File: config.mk
export PLATFORM = asap7
export DESIGN_NAME = demux_1_to_8_deser
export DESIGN_NICKNAME = d
export VERILOG_FILES = /design/src/rtl/demux_pkg.sv /design/src/rtl/deser_out_stage.sv /design/src/rtl/demux_1_to_8_deser.sv
export SDC_FILE = /design/constraint.sdc
export NUM_CORES = 1
export LEC_CHECK = 0
export BUFFER_PORTS_ARGS = -buffer_cell BUFx2_ASAP7_75t_R
export CAP_MARGIN = 40
export CORE_MARGIN = 1
export CORE_UTILIZATION = 30
export CORNER = BC
export CTS_CLUSTER_SIZE = 10
export DETAILED_ROUTE_END_ITERATION = 8
export GPL_TIMING_DRIVEN = 0
export PLACE_DENSITY = 0.47
export SLEW_MARGIN = 20
export SYNTH_ARGS = -nofsm -noshare
export SYNTH_HDL_FRONTEND = slang
export SYNTH_SLANG_ARGS = --single-unit
File: constraint.sdc
# times in ps, capacitances in fF
create_clock -name clk -period 610 [get_ports clk]
set_input_delay 61 -clock clk [delete_from_list [all_inputs] [get_ports clk]]
set_output_delay 61 -clock clk [all_outputs]
set_load 2 [all_outputs]
File: src/rtl/demux_pkg.sv
// Shared constants and presentation-state encoding for the 1-to-8 serial demultiplexer.
package demux_pkg;
  localparam int NSLOT  = 8;
  localparam int SLOT_W = $clog2(NSLOT);

  typedef enum logic {
    EMPTY = 1'b0,
    FULL  = 1'b1
  } pres_state_e;
endpackage

File: src/rtl/deser_out_stage.sv
// Presentation stage: holds the completed byte until the consumer takes it and
// flags bytes that complete while the previous one is still waiting.
module deser_out_stage
  import demux_pkg::*;
#(
  parameter int W = 8
) (
  input  logic         clk,
  input  logic         rst_n,
  input  logic         i_complete,
  input  logic [W-1:0] i_byte,
  input  logic         i_ready,
  input  logic         i_sync,
  output logic [W-1:0] o_data,
  output logic         o_valid,
  output logic         o_overrun
);

  pres_state_e  r_state;
  logic [W-1:0] r_data;
  logic         r_overrun;
  logic         w_drop;

  assign w_drop = i_complete && (r_state == FULL) && !i_ready;

  always_ff @(posedge clk or negedge rst_n) begin
    if (!rst_n) begin
      r_state   <= EMPTY;
      r_data    <= '0;
      r_overrun <= 1'b0;
    end else begin
      case (r_state)
        EMPTY: begin
          if (i_complete) begin
            r_data  <= i_byte;
            r_state <= FULL;
          end
        end
        FULL: begin
          // A pop and a push in the same cycle swap bytes with no valid gap.
          if (i_ready) begin
            if (i_complete) r_data <= i_byte;
            else            r_state <= EMPTY;
          end
        end
        default: r_state <= EMPTY;
      endcase
      // A drop wins over sync so the loss is never silently erased.
      if (w_drop)      r_overrun <= 1'b1;
      else if (i_sync) r_overrun <= 1'b0;
    end
  end

  assign o_data    = r_data;
  assign o_valid   = (r_state == FULL);
  assign o_overrun = r_overrun;

endmodule

File: src/rtl/demux_1_to_8_deser.sv
// Serial-to-byte demultiplexer: routes accepted bits to slots (auto-increment or
// external select), completes a byte when every slot has been written.
module demux_1_to_8_deser #(
  parameter int NSLOT = demux_pkg::NSLOT
) (
  input  logic                        clk,
  input  logic                        rst_n,
  input  logic                        in,
  input  logic                        in_valid,
  input  logic                        sync,
  input  logic                        sel_mode,
  input  logic [demux_pkg::SLOT_W-1:0] sel,
  output logic [NSLOT-1:0]            out,
  output logic                        out_valid,
  input  logic                        out_ready,
  output logic [demux_pkg::SLOT_W-1:0] slot,
  output logic                        overrun
);
  import demux_pkg::*;

  logic [NSLOT-1:0]  r_collect;
  logic [NSLOT-1:0]  r_mask;
  logic [SLOT_W-1:0] r_slot;

  logic [NSLOT-1:0]  w_mask_base;
  logic [SLOT_W-1:0] w_slot_base;
  logic [SLOT_W-1:0] w_idx;
  logic [NSLOT-1:0]  w_collect;
  logic [NSLOT-1:0]  w_mask;
  logic              w_complete;

  // Sync clears first, so a bit accepted alongside it starts the new frame.
  always_comb begin
    w_mask_base = sync ? '0 : r_mask;
    w_slot_base = sync ? '0 : r_slot;
    w_idx       = sel_mode ? sel : w_slot_base;
    w_collect   = r_collect;
    w_mask      = w_mask_base;
    if (in_valid) begin
      w_collect[w_idx] = in;
      w_mask[w_idx]    = 1'b1;
    end
    w_complete = in_valid && (&w_mask);
  end

  always_ff @(posedge clk or negedge rst_n) begin
    if (!rst_n) begin
      r_collect <= '0;
      r_mask    <= '0;
      r_slot    <= '0;
    end else begin
      r_collect <= w_collect;
      r_mask    <= w_complete ? '0 : w_mask;
      r_slot    <= (in_valid && !sel_mode) ? w_slot_base + 1'b1 : w_slot_base;
    end
  end

  deser_out_stage #(.W(NSLOT)) u_out (
    .clk        (clk),
    .rst_n      (rst_n),
    .i_complete (w_complete),
    .i_byte     (w_collect),
    .i_ready    (out_ready),
    .i_sync     (sync),
    .o_data     (out),
    .o_valid    (out_valid),
    .o_overrun  (overrun)
  );

  assign slot = r_slot;

endmodule

* Yosys cells after proc, flatten, opt, wreduce, memory -nomap -nowiden
Index checks and enable logic that the tools add are counted.
** Word-level totals
- Word-level logic and storage cells :: 39
- Register bits :: 29
- Output and inout bits :: 13
** Cells by class
- Mux-type cells :: 18
- Equal/unequal tests :: 1
- Order comparisons :: 2
- Bitwise logic cells :: 2
- Reductions and logical operators :: 9
- Add/sub/neg operators :: 1
** Operator list (count)
- $mux 8 :: 6
- $pmux 8 s2 :: 1
- $mux 3 :: 3
- $bwmux 8 :: 1
- $or 8x8->8 :: 1
- $reduce_and 8->1 :: 1
- $logic_and 1x1->1 :: 5
- $mux 1 :: 5
- $lt 3x4->1 const B :: 1
- $add 3x1->3 const B :: 1
- $demux 1 s3 :: 1
- $ge 3x1->1 const B :: 1
- $logic_not 1->1 :: 2
- $ne 2x2->1 const B :: 1
- $pmux 1 s2 :: 1
- $reduce_bool 2->1 :: 1
- $not 1->1 :: 1

* Longest topological paths before layout
Gate-level depths: netlist of the first run.
- Depth in word-level cells :: 13
- Gate-level depth with buffers :: 9
- Gate-level depth less buffers :: 6

* By module
A second synthesis of the first run with hierarchy kept.
** Second synthesis, totals
- Cell total of the unflattened synthesis :: 162
- Area total of the unflattened synthesis :: 23.445 µm²
** Modules (own cells, without submodules)
- demux_1_to_8_deser :: cells an instance 117, area each 16.505 µm², seq. area each 7.203 µm², times used 1
- deser_out_stage :: cells an instance 45, area each 6.940 µm², seq. area each 3.791 µm², times used 1

* Worst setup path after synthesis of the first run
Ideal clock, no wire load.
- Path type :: input port to flip-flop
- Start :: in sel_mode
- End :: reg u_out.r_overrun, in the netlist u_out.o_overrun
- Library setup time :: 14.7 ps
- Stages on the path :: 9
- Data required time :: 595.3 ps
- Setup slack :: 352.0 ps
- Arrival time :: 243.3 ps
- Buffers on the path :: 3
- Path through :: BUFx6f -> OA21x2 -> OR5x1 -> AO21x1 -> AOI221x1 -> BUFx6f -> AND5x2 -> BUFx6f -> AO22x2
** On the way
- Word-level cells in the longest chain between the ends :: 12
** Ends and longest elaborated chain
- start, declared :: line demux_1_to_8_deser.sv:11 : input logic sel_mode,
- $mux 3 * :: line demux_1_to_8_deser.sv:36 : w_idx = sel_mode ? sel : w_slot_base;
- $lt 3x4->1 (not written as such) or $ge 3x1->1 (tied branches) :: line demux_1_to_8_deser.sv:41 : w_mask[w_idx] = 1'b1;
- $logic_and 1x1->1 (not written as such) :: line demux_1_to_8_deser.sv:41
- $mux 1 (not written as such) :: line demux_1_to_8_deser.sv:41
- $demux 1 s3 * :: line demux_1_to_8_deser.sv:41
- $or 8x8->8 (no source line) *
- $mux 8 * :: line demux_1_to_8_deser.sv:39 : if (in_valid) begin
- $reduce_and 8->1 * :: line demux_1_to_8_deser.sv:43 : w_complete = in_valid && (&w_mask);
- $logic_and 1x1->1 * :: line demux_1_to_8_deser.sv:43
- $logic_and 1x1->1 * (2 in a row) :: line deser_out_stage.sv:24 : assign w_drop = i_complete && (r_state == FULL) && !i_ready;
- $mux 1 or $reduce_bool 2->1 (tied branches)
- end signal, assigned :: line deser_out_stage.sv:30 : r_overrun <= 1'b0;
- end signal, assigned :: line deser_out_stage.sv:49 : if (w_drop) r_overrun <= 1'b1;
- end signal, assigned :: line deser_out_stage.sv:50 : else if (i_sync) r_overrun <= 1'b0;
- end, declared :: line deser_out_stage.sv:21 : logic r_overrun;
Every way passes the cells marked *; elsewhere a longest branch is shown, timed or not.
A chain may end at the register's enable or synchronous reset.

* Worst setup path in the final report of the first run
- Start :: reg r_slot[2], in the netlist slot[2]
- End :: reg u_out.r_overrun, in the netlist u_out.o_overrun
** On the way
- Word-level cells in the longest chain between the ends :: 13
** Ends and longest elaborated chain
- start, declared :: line demux_1_to_8_deser.sv:23 : logic [SLOT_W-1:0] r_slot;
- start signal, assigned :: line demux_1_to_8_deser.sv:54 : r_slot <= (in_valid && !sel_mode) ? w_slot_base + 1'b1 : w_slot_base;
- $mux 3 * :: line demux_1_to_8_deser.sv:35 : w_slot_base = sync ? '0 : r_slot;
- $mux 3 * :: line demux_1_to_8_deser.sv:36
- $lt 3x4->1 (not written as such) or $ge 3x1->1 (tied branches) :: line demux_1_to_8_deser.sv:41
- $logic_and 1x1->1 (not written as such) :: line demux_1_to_8_deser.sv:41
- $mux 1 (not written as such) :: line demux_1_to_8_deser.sv:41
- $demux 1 s3 * :: line demux_1_to_8_deser.sv:41
- $or 8x8->8 (no source line) *
- $mux 8 * :: line demux_1_to_8_deser.sv:39
- $reduce_and 8->1 * :: line demux_1_to_8_deser.sv:43
- $logic_and 1x1->1 * :: line demux_1_to_8_deser.sv:43
- $logic_and 1x1->1 * (2 in a row) :: line deser_out_stage.sv:24
- $mux 1 or $reduce_bool 2->1 (tied branches)
Marks and branches as above.

==> run_results.csv, run 1 <==
group,metric,value,unit
cts,cts_max_level,2,
critical_path,path_class,"reg2reg",
synth,seq_area_frac_synth,44.27,%
critical_path,crit_top_cell,"BUFx6f",
synth,avgSynthCellArea,0.1523,um2
critical_path,cp_data_arrival_time,284,ps
critical_path,end_kind,"flop",
critical_path,cp_max_fo,10,
sta,finalCritPeriodShare,42.42,%
synth,yosysWarnings,1,
cts,cts_buffers,5,
synth,synth_top_area_share,44.27,%
pwr,peakVddDrop,1288,uV
floorplanning,fp.coreArea,80.35,um2
cts,clk_pin_slew,21,ps
place,hpwl,340.2,um
synth,mappedNetlistArea,24.83,um2
synth,synth_cell_types,32,
critical_path,cp_slowest_cell,"DFFASRHQNx1",
drt,ant_nets,0,
cts,cts.sinks,29,
grt,grt.busiest_layer,"M2",
floorplanning,rows,33,
drt,dr_total_vias,1609,
grt,grt_util_m3,9.638,%
sta,setup_tns,0,ps
cts,ctsHoldBuffers,0,
drt,drt-wirelength-per-cell,1.593,um
synth,yosysMostFrequentCell,"DFFASRHQNx1",
critical_path,setup.worst_path.start_class,"flop",
pwr,power,154.0,uW
grt,grt_pass1_wl,772,um
pwr,p_per_area,5075,nW/um2
floorplanning,die_area,123.1,um2
worst_hold_path,min_path_type,"in2async",
floorplanning,start_util,30.90,%
place,io_buffer_count,20,
place,place.gp.congestion,0.5328,
grt,grt_max_degree,30,
critical_path,cp.required,635,ps
drt,drt_iter0_markers,44,
cts,tritoncts,"built",
critical_path,crit_family,"simple AND/OR/NAND/NOR gates",
sta,hold_violations,0,
grt,grt_overflow,0,
critical_path,max_stage_delay,57,ps
grt,gr-usage-m4,2.168,%
synth,yosys.area.top_type,"DFFASRHQNx1",
cts,post-cts-setup-buffers,0,
drt,drc,0,
final_layout,areaGrowthSynthToFinish,22.19,%
synth,synth_flop_cell,"DFFASRHQNx1",
final_layout,antenna-diode-count,0,
synth,yosys-top-cells-count,"DFFASRHQNx1 (29), INVx1 (25), OA21x2 (23)",
drt,first_pass_iters,2,
synth,ys_async_sr_fraction,100.0,%
critical_path,path_cells,"AOI211x1 > OR5x1 > AO21x1 > AOI221x1 > BUFx6f > AND5x2 > BUFx6f > AO22x2",
sta,slew_violations,0,
final_layout,drive_gt1_share,39.73,%
grt,grt_pass1_vias,1532,
critical_path,cp_num_buf_inv,2,
pwr,p_leak,0.01488,uW
synth,synth-seq-cells,29,
outcome,status,"finished, final reports clean",
final_layout,layout.nets,228,
sta,skew,3.022,ps
synth,yosys-top-cells-area,"DFFASRHQNx1 (44%), OA21x2 (9.5%), AO31x2 (7.5%)",
drt,via_per_inst,5.646,
job,drv_cap,0,
cts,insertion_delay,37,ps
cts,clockRootBuffer,"BUFx2",
sta,maxClockFrequency,3864,MHz
sta,min_period,258.8,ps
floorplanning,pin_count,23,
drt,drt_wl_total,454,um
grt,use_m2,11.71,%
sta,maxSlewHeadroom,68.88,%
final_layout,post-route-util,37.76,%
synth,syn_inst,163,
floorplanning,die_w,11.10,um
floorplanning,die_h,11.10,um
grt,track_usage,5.047,%
sta,rsz0062_at_grt,"no",
sta,setup_viol,0,
cts,cts_resized,0,
sta,max_slew.worst_pin.slew,99.59,ps
cts,clockBufferDepth,2,
sequential cells by signal (all words and copies together) (netlist names):
signal,count
u_out.o_data,8
u_out.o_overrun,1
r_collect,8
u_out.o_valid,1
r_mask,8
slot,3
layout by cell type, fill, tap and decap left out, drive strengths merged, types with 3 or more instances in the layout:
cell type   n
DFFASRHQN  29
XNOR2       3
INV        25
AO21        4
OA21       23
AND3        4
BUF        36
TIEHI      29
AND2        7
AO31        8
NOR2       13
NAND2      11
OR2         4
stage by stage:
stage / cells / hold WS [ps] / instance area [um2] / worst slack [ps]
2_1_floorplan: 191 / 44.10 / 26.05 / 352.0
3_3_place_gp: 277 / 45.62 / 29.44 / 325.0
3_5_place_dp: 277 / 45.75 / 29.44 / 323.6
4_1_cts: 285 / 38.07 / 30.34 / 348.4
5_1_grt: 285 / 37.81 / 30.34 / 343.0
6_report: 285 / 35.13 / 30.34 / 351.2
worst paths after layout:
kind / from / end / slack (ps) / depth (start not counted)
max in group asynchronous: rst_n / u_out.o_valid / 549 / 1
worst max-delay path: slot[2] / u_out.o_overrun / 351 / 8
worst max register to register: slot[2] / u_out.o_overrun / 351 / 8
worst min register to register: r_collect[5] / r_collect[5] / 46 / 2
worst min-delay path: rst_n / r_collect[3] / 35 / 1
min in group clk: in / r_collect[3] / 46 / 2
layout make-up:
class | instances | area (um2)
plain buffers | 8 | 1.021
clock buffers | 8 | 0.9040
fillers | 425 | 50.01
inverters | 25 | 1.094
multi-input cells | 100 | 11.68
flip-flops and latches | 29 | 10.99
well taps | 66 | 1.925
tie cells | 29 | 1.268
repair buffers | 20 | 1.458
power by group:
group / switching, uW / internal [uW] / total (uW)
registers: 4.12 / 58.1 / 62.2
logic: 16.3 / 14.6 / 31.0
clock network: 25.7 / 35.1 / 60.8
total: 46.2 / 108 / 154
metal layers:
layer	routed length [um]	up-vias
M5	7	0
M6	0	0
M4	27	11
M7	0	-
M1	-	627
M3	211	52
M2	207	919
cells by family after synthesis:
group | after synthesis | synth area share (%)
flip-flops | 29 | 44.27
XOR/XNOR | 3 | 1.938
AND/OR/NAND/NOR | 48 | 18.91
AO/OA/AOI/OAI | 49 | 26.19
buffers and inverters | 33 | 8.514
other | 1 | 0.1762
No activity file was read; power rests on OpenSTA's default activity.
==> run 2, diff against run 1 <==
Clock period 610 ps to 260 ps, I/O delays scaled along.
==> run 2 against run 1 <==
Net effect:
- clock power is 140% higher
- critical path type unchanged
- first-iteration DRC count is 11% lower
- cell count is 1.8% higher
- largest cell class unchanged
==> run_results.csv, run 2 (synthesis gave the netlist of run 1 again) <==
group,metric,value,unit
sta,maxClockFrequency,3982,MHz
grt,grt_overflow,0,
sta,rsz0062_at_grt,"no",
drt,drt_wl_total,455,um
sta,hold_violations,0,
floorplanning,rows,33,
sta,layout_setup_ws,8.888,ps
outcome,status,"finished, final reports clean",
floorplanning,fp.coreArea,80.35,um2
sta,skew,2.988,ps
critical_path,setup.worst_path.start_class,"flop",
place,placed_area,29.44,um2
worst_hold_path,min_path_type,"in2async",
sta,setup_viol,0,
sta,max_slew.worst_pin.slew,99.55,ps
drt,dr_total_vias,1593,
critical_path,cp_max_fo,10,
critical_path,cp_data_arrival_time,275,ps
cts,tritoncts,"built",
final_layout,antenna-diode-count,0,
job,drv_cap,0,
critical_path,end_kind,"flop",
cts,cts_max_level,2,
final_layout,areaGrowthSynthToFinish,23.96,%
drt,via_per_inst,5.493,
grt,grt_max_degree,30,
cts,clockRootBuffer,"BUFx2",
floorplanning,pin_count,23,
critical_path,cp.required,284,ps
cts,cts.sinks,29,
final_layout,final_cell_area,30.78,um2
sta,maxSlewHeadroom,68.89,%
place,io_buffer_count,20,
pwr,peakVddDrop,3027,uV
place,place.gp.congestion,0.5328,
drt,ant_nets,0,
drt,drt_iter0_markers,39,
sta,slew_violations,0,
pwr,p_leak,0.01549,uW
grt,grt_pass1_wl,774,um
drt,first_pass_iters,2,
cts,clockBufferDepth,2,
pwr,p_per_area,11860,nW/um2
sta,min_period,251.1,ps
cts,insertion_delay,37,ps
cts,clk_pin_slew,21,ps
final_layout,final_cell_mix,"DFFASRHQNx1 (29), TIEHIx1 (29), BUFx2 (28), INVx1 (25), OA21x2 (23)",
final_layout,final_cell_count_no_fill,290,
grt,grt_pass1_vias,1536,
critical_path,path_class,"reg2reg",
sta,finalCritPeriodShare,96.58,%
floorplanning,die_w,11.10,um
grt,track_usage,5.053,%
cts,cts_buffers,5,
cts,cts_resized,0,
place,hpwl,340.2,um
floorplanning,die_area,123.1,um2
place,dp_cells,277,
drt,drt-wirelength-per-cell,1.569,um
drt,drc,0,
final_layout,drive_gt1_share,41.07,%
final_layout,layout.nets,233,
place,pre_cts_ws,0.1300,ps
sta,setup_tns,0,ps
floorplanning,start_util,30.90,%
sta,hold_ws,0.1632,ps
floorplanning,die_h,11.10,um
[run 2: cell types whose count changed in the layout (fill, tap and decap cells not counted), sizes merged]
| cell | change |
|---|---|
| BUF | +5 |
[run 2: stage by stage]
| step | total power, uW | utilization [%] |
|---|---|---|
| 6_report | 365.0 | 38.31 |
| 4_1_cts | 365.8 | 37.98 |
| 5_1_grt | 380.4 | 38.31 |
| 2_1_floorplan | 208.3 | - |
| 3_3_place_gp | 222.6 | 36.64 |
| 3_5_place_dp | 222.7 | 36.64 |
[run 2: final timing paths]
kind                              start  cells after the start         endpoint  slack [ps]
setup / recovery                slot[1]                      8  u_out.o_overrun           9
hold / removal                    rst_n                      1     r_collect[3]         0.2
setup reg to reg                slot[1]                      8  u_out.o_overrun           9
hold reg to reg            r_collect[5]                      2     r_collect[5]          46
max in group asynchronous         rst_n                      1    u_out.o_valid         234
min in group clk                     in                      2     r_collect[3]          11
[run 2: repair_timing]
item | CTS | global route
endpoints found under the setup margin | 2 | 2
hold endpoints to repair | 0 | 0
hold buffers | 0 | 0
pin swaps | 0 | 0
setup buffers | 2 | 3
[run 2: report_power, final]
group / switching (uW) / internal (uW)
registers: 9.00 / 136
clock network: 60.8 / 82.3
logic: 39.6 / 37.0
[run 2: area by class of cell]
class	count	area, um2
Buffer	8	1.021
Clock buffer	8	0.9040
Fill cell	431	49.57
Inverter	25	1.094
Multi-Input combinational cell	100	11.68
Sequential cell	29	10.99
Tap cell	66	1.925
Tie cell	29	1.268
Timing Repair Buffer	25	1.895
[run 2: critical path: stages (launching register included)]
cell and delay (ps):
DFFASRHQNx1 53, AOI211x1 19, OR5x1 45, AO21x1 20, AOI221x1 14, BUFx6f 20, AND5x2 31, BUFx6f 17
AO22x2 17
[run 2: per-layer routing]
layer / GRT usage (%) / up-vias / wire (um)
M1: - / 637 / -
M6: 0 / 0 / 0
M3: 9.638 / 48 / 211
M5: 1.160 / 0 / 7
M7: 0 / - / 0
M4: 2.168 / 11 / 24
M2: 11.74 / 897 / 212
==> run 3, diff against run 2 <==
Settings changed: PLACE_DENSITY 0.47 to 0.48.
Clock period 260 ps to 210 ps, I/O delays scaled along.
==> run 3 against run 2 <==
Net effect:
- the run now ends with negative setup slack unresolved
- via count rose by 3.1%
- clock-buffer cell count down 1
- largest power group unchanged
- setup slack got worse by 26 ps
- total power grew 12%
- non-clock buffer count grew 12
- hold slack gained 7.3 ps
- highest routed layer unchanged
- cell count grew 3.8%
- register-to-register slack lost 26 ps
- wire length increased by 4.8%
- cell area rose by 3.8%
- sequential cell count unchanged
- combinational power rose by 30%
==> run_results.csv, run 3 (synthesis gave the netlist of run 1 again) <==
group,metric,value,unit
sta,max_slew.worst_pin.slew,96.04,ps
final_layout,final_cell_count_no_fill,301,
pwr,peakVddDrop,3062,uV
critical_path,end_kind,"flop",
final_layout,drive_gt1_share,45.53,%
drt,first_pass_iters,3,
final_layout,final_cell_area,31.96,um2
drt,via_per_inst,5.458,
critical_path,reg2reg_from,"slot[0]",
place,io_buffer_count,20,
cts,clk_pin_slew,19,ps
critical_path,cp.required,233,ps
sta,layout_setup_ws,-16.90,ps
final_layout,n_fill_cell,430,
worst_hold_path,min_from,"out_ready",
cts,cts_buffers,5,
final_layout,antenna-diode-count,0,
worst_hold_path,whs_path_depth,3,
outcome,violations,"negative setup slack",
floorplanning,die_area,123.1,um2
cts,insertion_delay,36,ps
drt,drt-wirelength-per-cell,1.585,um
grt,grt_pass1_vias,1598,
sta,setup_viol,18,
drt,drt_iter0_markers,18,
outcome,status,"finished with violations",
worst_hold_path,worstHoldEndpoint,"u_out.o_overrun",
pwr,intPower,278.2,uW
floorplanning,fp.coreArea,80.35,um2
critical_path,setup.worst_path.start_class,"flop",
cts,cts.sinks,29,
grt,grt_pass1_wl,758,um
place,hpwl,337.2,um
floorplanning,die_w,11.10,um
worst_hold_path,min_path_type,"in2reg",
floorplanning,rows,33,
critical_path,reg2reg_depth,8,
grt,grt_overflow,0,
floorplanning,die_h,11.10,um
pwr,p_per_area,12750,nW/um2
sta,slew_violations,0,
grt,track_usage,5.006,%
pwr,clkPwrFrac,31.2,%
sta,setup_tns,-262.3,ps
drt,dr_total_vias,1643,
place,dp_cells,277,
critical_path,r2r_end,"r_mask[7]",
job,drv_cap,0,
final_layout,post-route-util,39.78,%
final_layout,layout.nets,245,
final_layout,areaGrowthSynthToFinish,28.71,%
cts,cts_max_level,2,
floorplanning,pin_count,23,
pwr,p_sw_share,31.74,%
place,place.gp.congestion,0.5192,
sta,maxClockFrequency,4407,MHz
drt,drt_wl_total,477,um
drt,drc,0,
floorplanning,start_util,30.90,%
grt,grt_max_degree,30,
pwr,p_comb_share,24.4,%
critical_path,cp_data_arrival_time,250,ps
critical_path,r2r_slack,-17,ps
cts,tritoncts,"built",
pwr,seq_power_share,44.4,%
cts,clockBufferDepth,2,
place,placed_area,29.44,um2
cts,clockRootBuffer,"BUFx2",
final_layout,final_cell_mix,"DFFASRHQNx1 (29), TIEHIx1 (29), BUFx2 (28), INVx1 (25), OA21x2 (23)",
critical_path,cp_max_fo,5,
drt,ant_nets,0,
critical_path,path_class,"reg2reg",
pwr,p_leak,0.01680,uW
sta,maxSlewHeadroom,69.99,%
pwr,p_sw,129.3,uW
sta,min_period,226.9,ps
place,pre_cts_ws,-44.19,ps
sta,skew,2.552,ps
sta,hold_violations,0,
sta,finalCritPeriodShare,108.0,%
sta,rsz0062_at_grt,"yes",
==> run 3: power groups by stage <==
stage          registers (uW)  logic (uW)  clock network, uW
2_1_floorplan             184        73.8                  0
3_3_place_gp              186        89.3                  0
3_5_place_dp              185        89.9                  0
4_1_cts                   181        98.9                130
5_1_grt                   182         105                136
6_report                  181        99.6                127
==> run 3: timing repair <==
action / 4_1_cts / 5_1_grt
gates resized for setup: 9 / 2
cloned: 1 / 1
setup buffers: 13 / 1
hold endpoints to repair: 7 / 0
setup endpoints to repair: 18 / 18
pin swaps: 7 / 3
hold buffers: 1 / 0
==> run 3: cell type report <==
cell class	count	area, um2	area share, %
tie cells	29	1.268	3.969
well taps	66	1.925	6.022
inverters	25	1.094	3.422
plain buffers	8	1.094	3.422
clock buffers	7	0.6124	1.916
repair buffers	37	3.018	9.443
multi-input cells	100	11.96	37.41
flip-flops and latches	29	10.99	34.40
==> run 3: worst max path at each step <==
stage          startpoint         endpoint  slack, ps  cells past startpoint
6_report          slot[0]        r_mask[7]        -17                      8
5_1_grt           slot[1]    u_out.o_valid        -21                      8
4_1_cts           slot[2]  u_out.o_overrun        -17                      8
3_5_place_dp      slot[1]  u_out.o_data[1]        -44                      7
3_3_place_gp      slot[1]  u_out.o_data[5]        -43                      7
2_1_floorplan     slot[1]  u_out.o_overrun        -27                      8
==> run 3: layer usage <==
layer / global-route usage [%] / wire length (um) / vias up
M4: 2.070 / 30 / 16
M7: 0 / 0 / -
M2: 11.20 / 200 / 916
M3: 9.537 / 233 / 52
M1: - / - / 659
M5: 1.741 / 12 / 0
M6: 0 / 0 / 0
==> run 3: worst max-delay path, stage by stage (launching register included) <==
cell	delay, ps
DFFASRHQNx1	51
OR3x1	28
AND3x4	25
AO21x1	16
AO33x2	31
BUFx6f	15
AND5x2	21
BUFx4f	18
NOR2x1	8
==> run 3: stage by stage <==
stage	power [uW]	hold WS, ps
6_report	407.6	7.436
3_3_place_gp	275.4	40.57
5_1_grt	423.0	6.774
3_5_place_dp	275.4	40.15
2_1_floorplan	257.9	4.097
4_1_cts	410.0	6.681
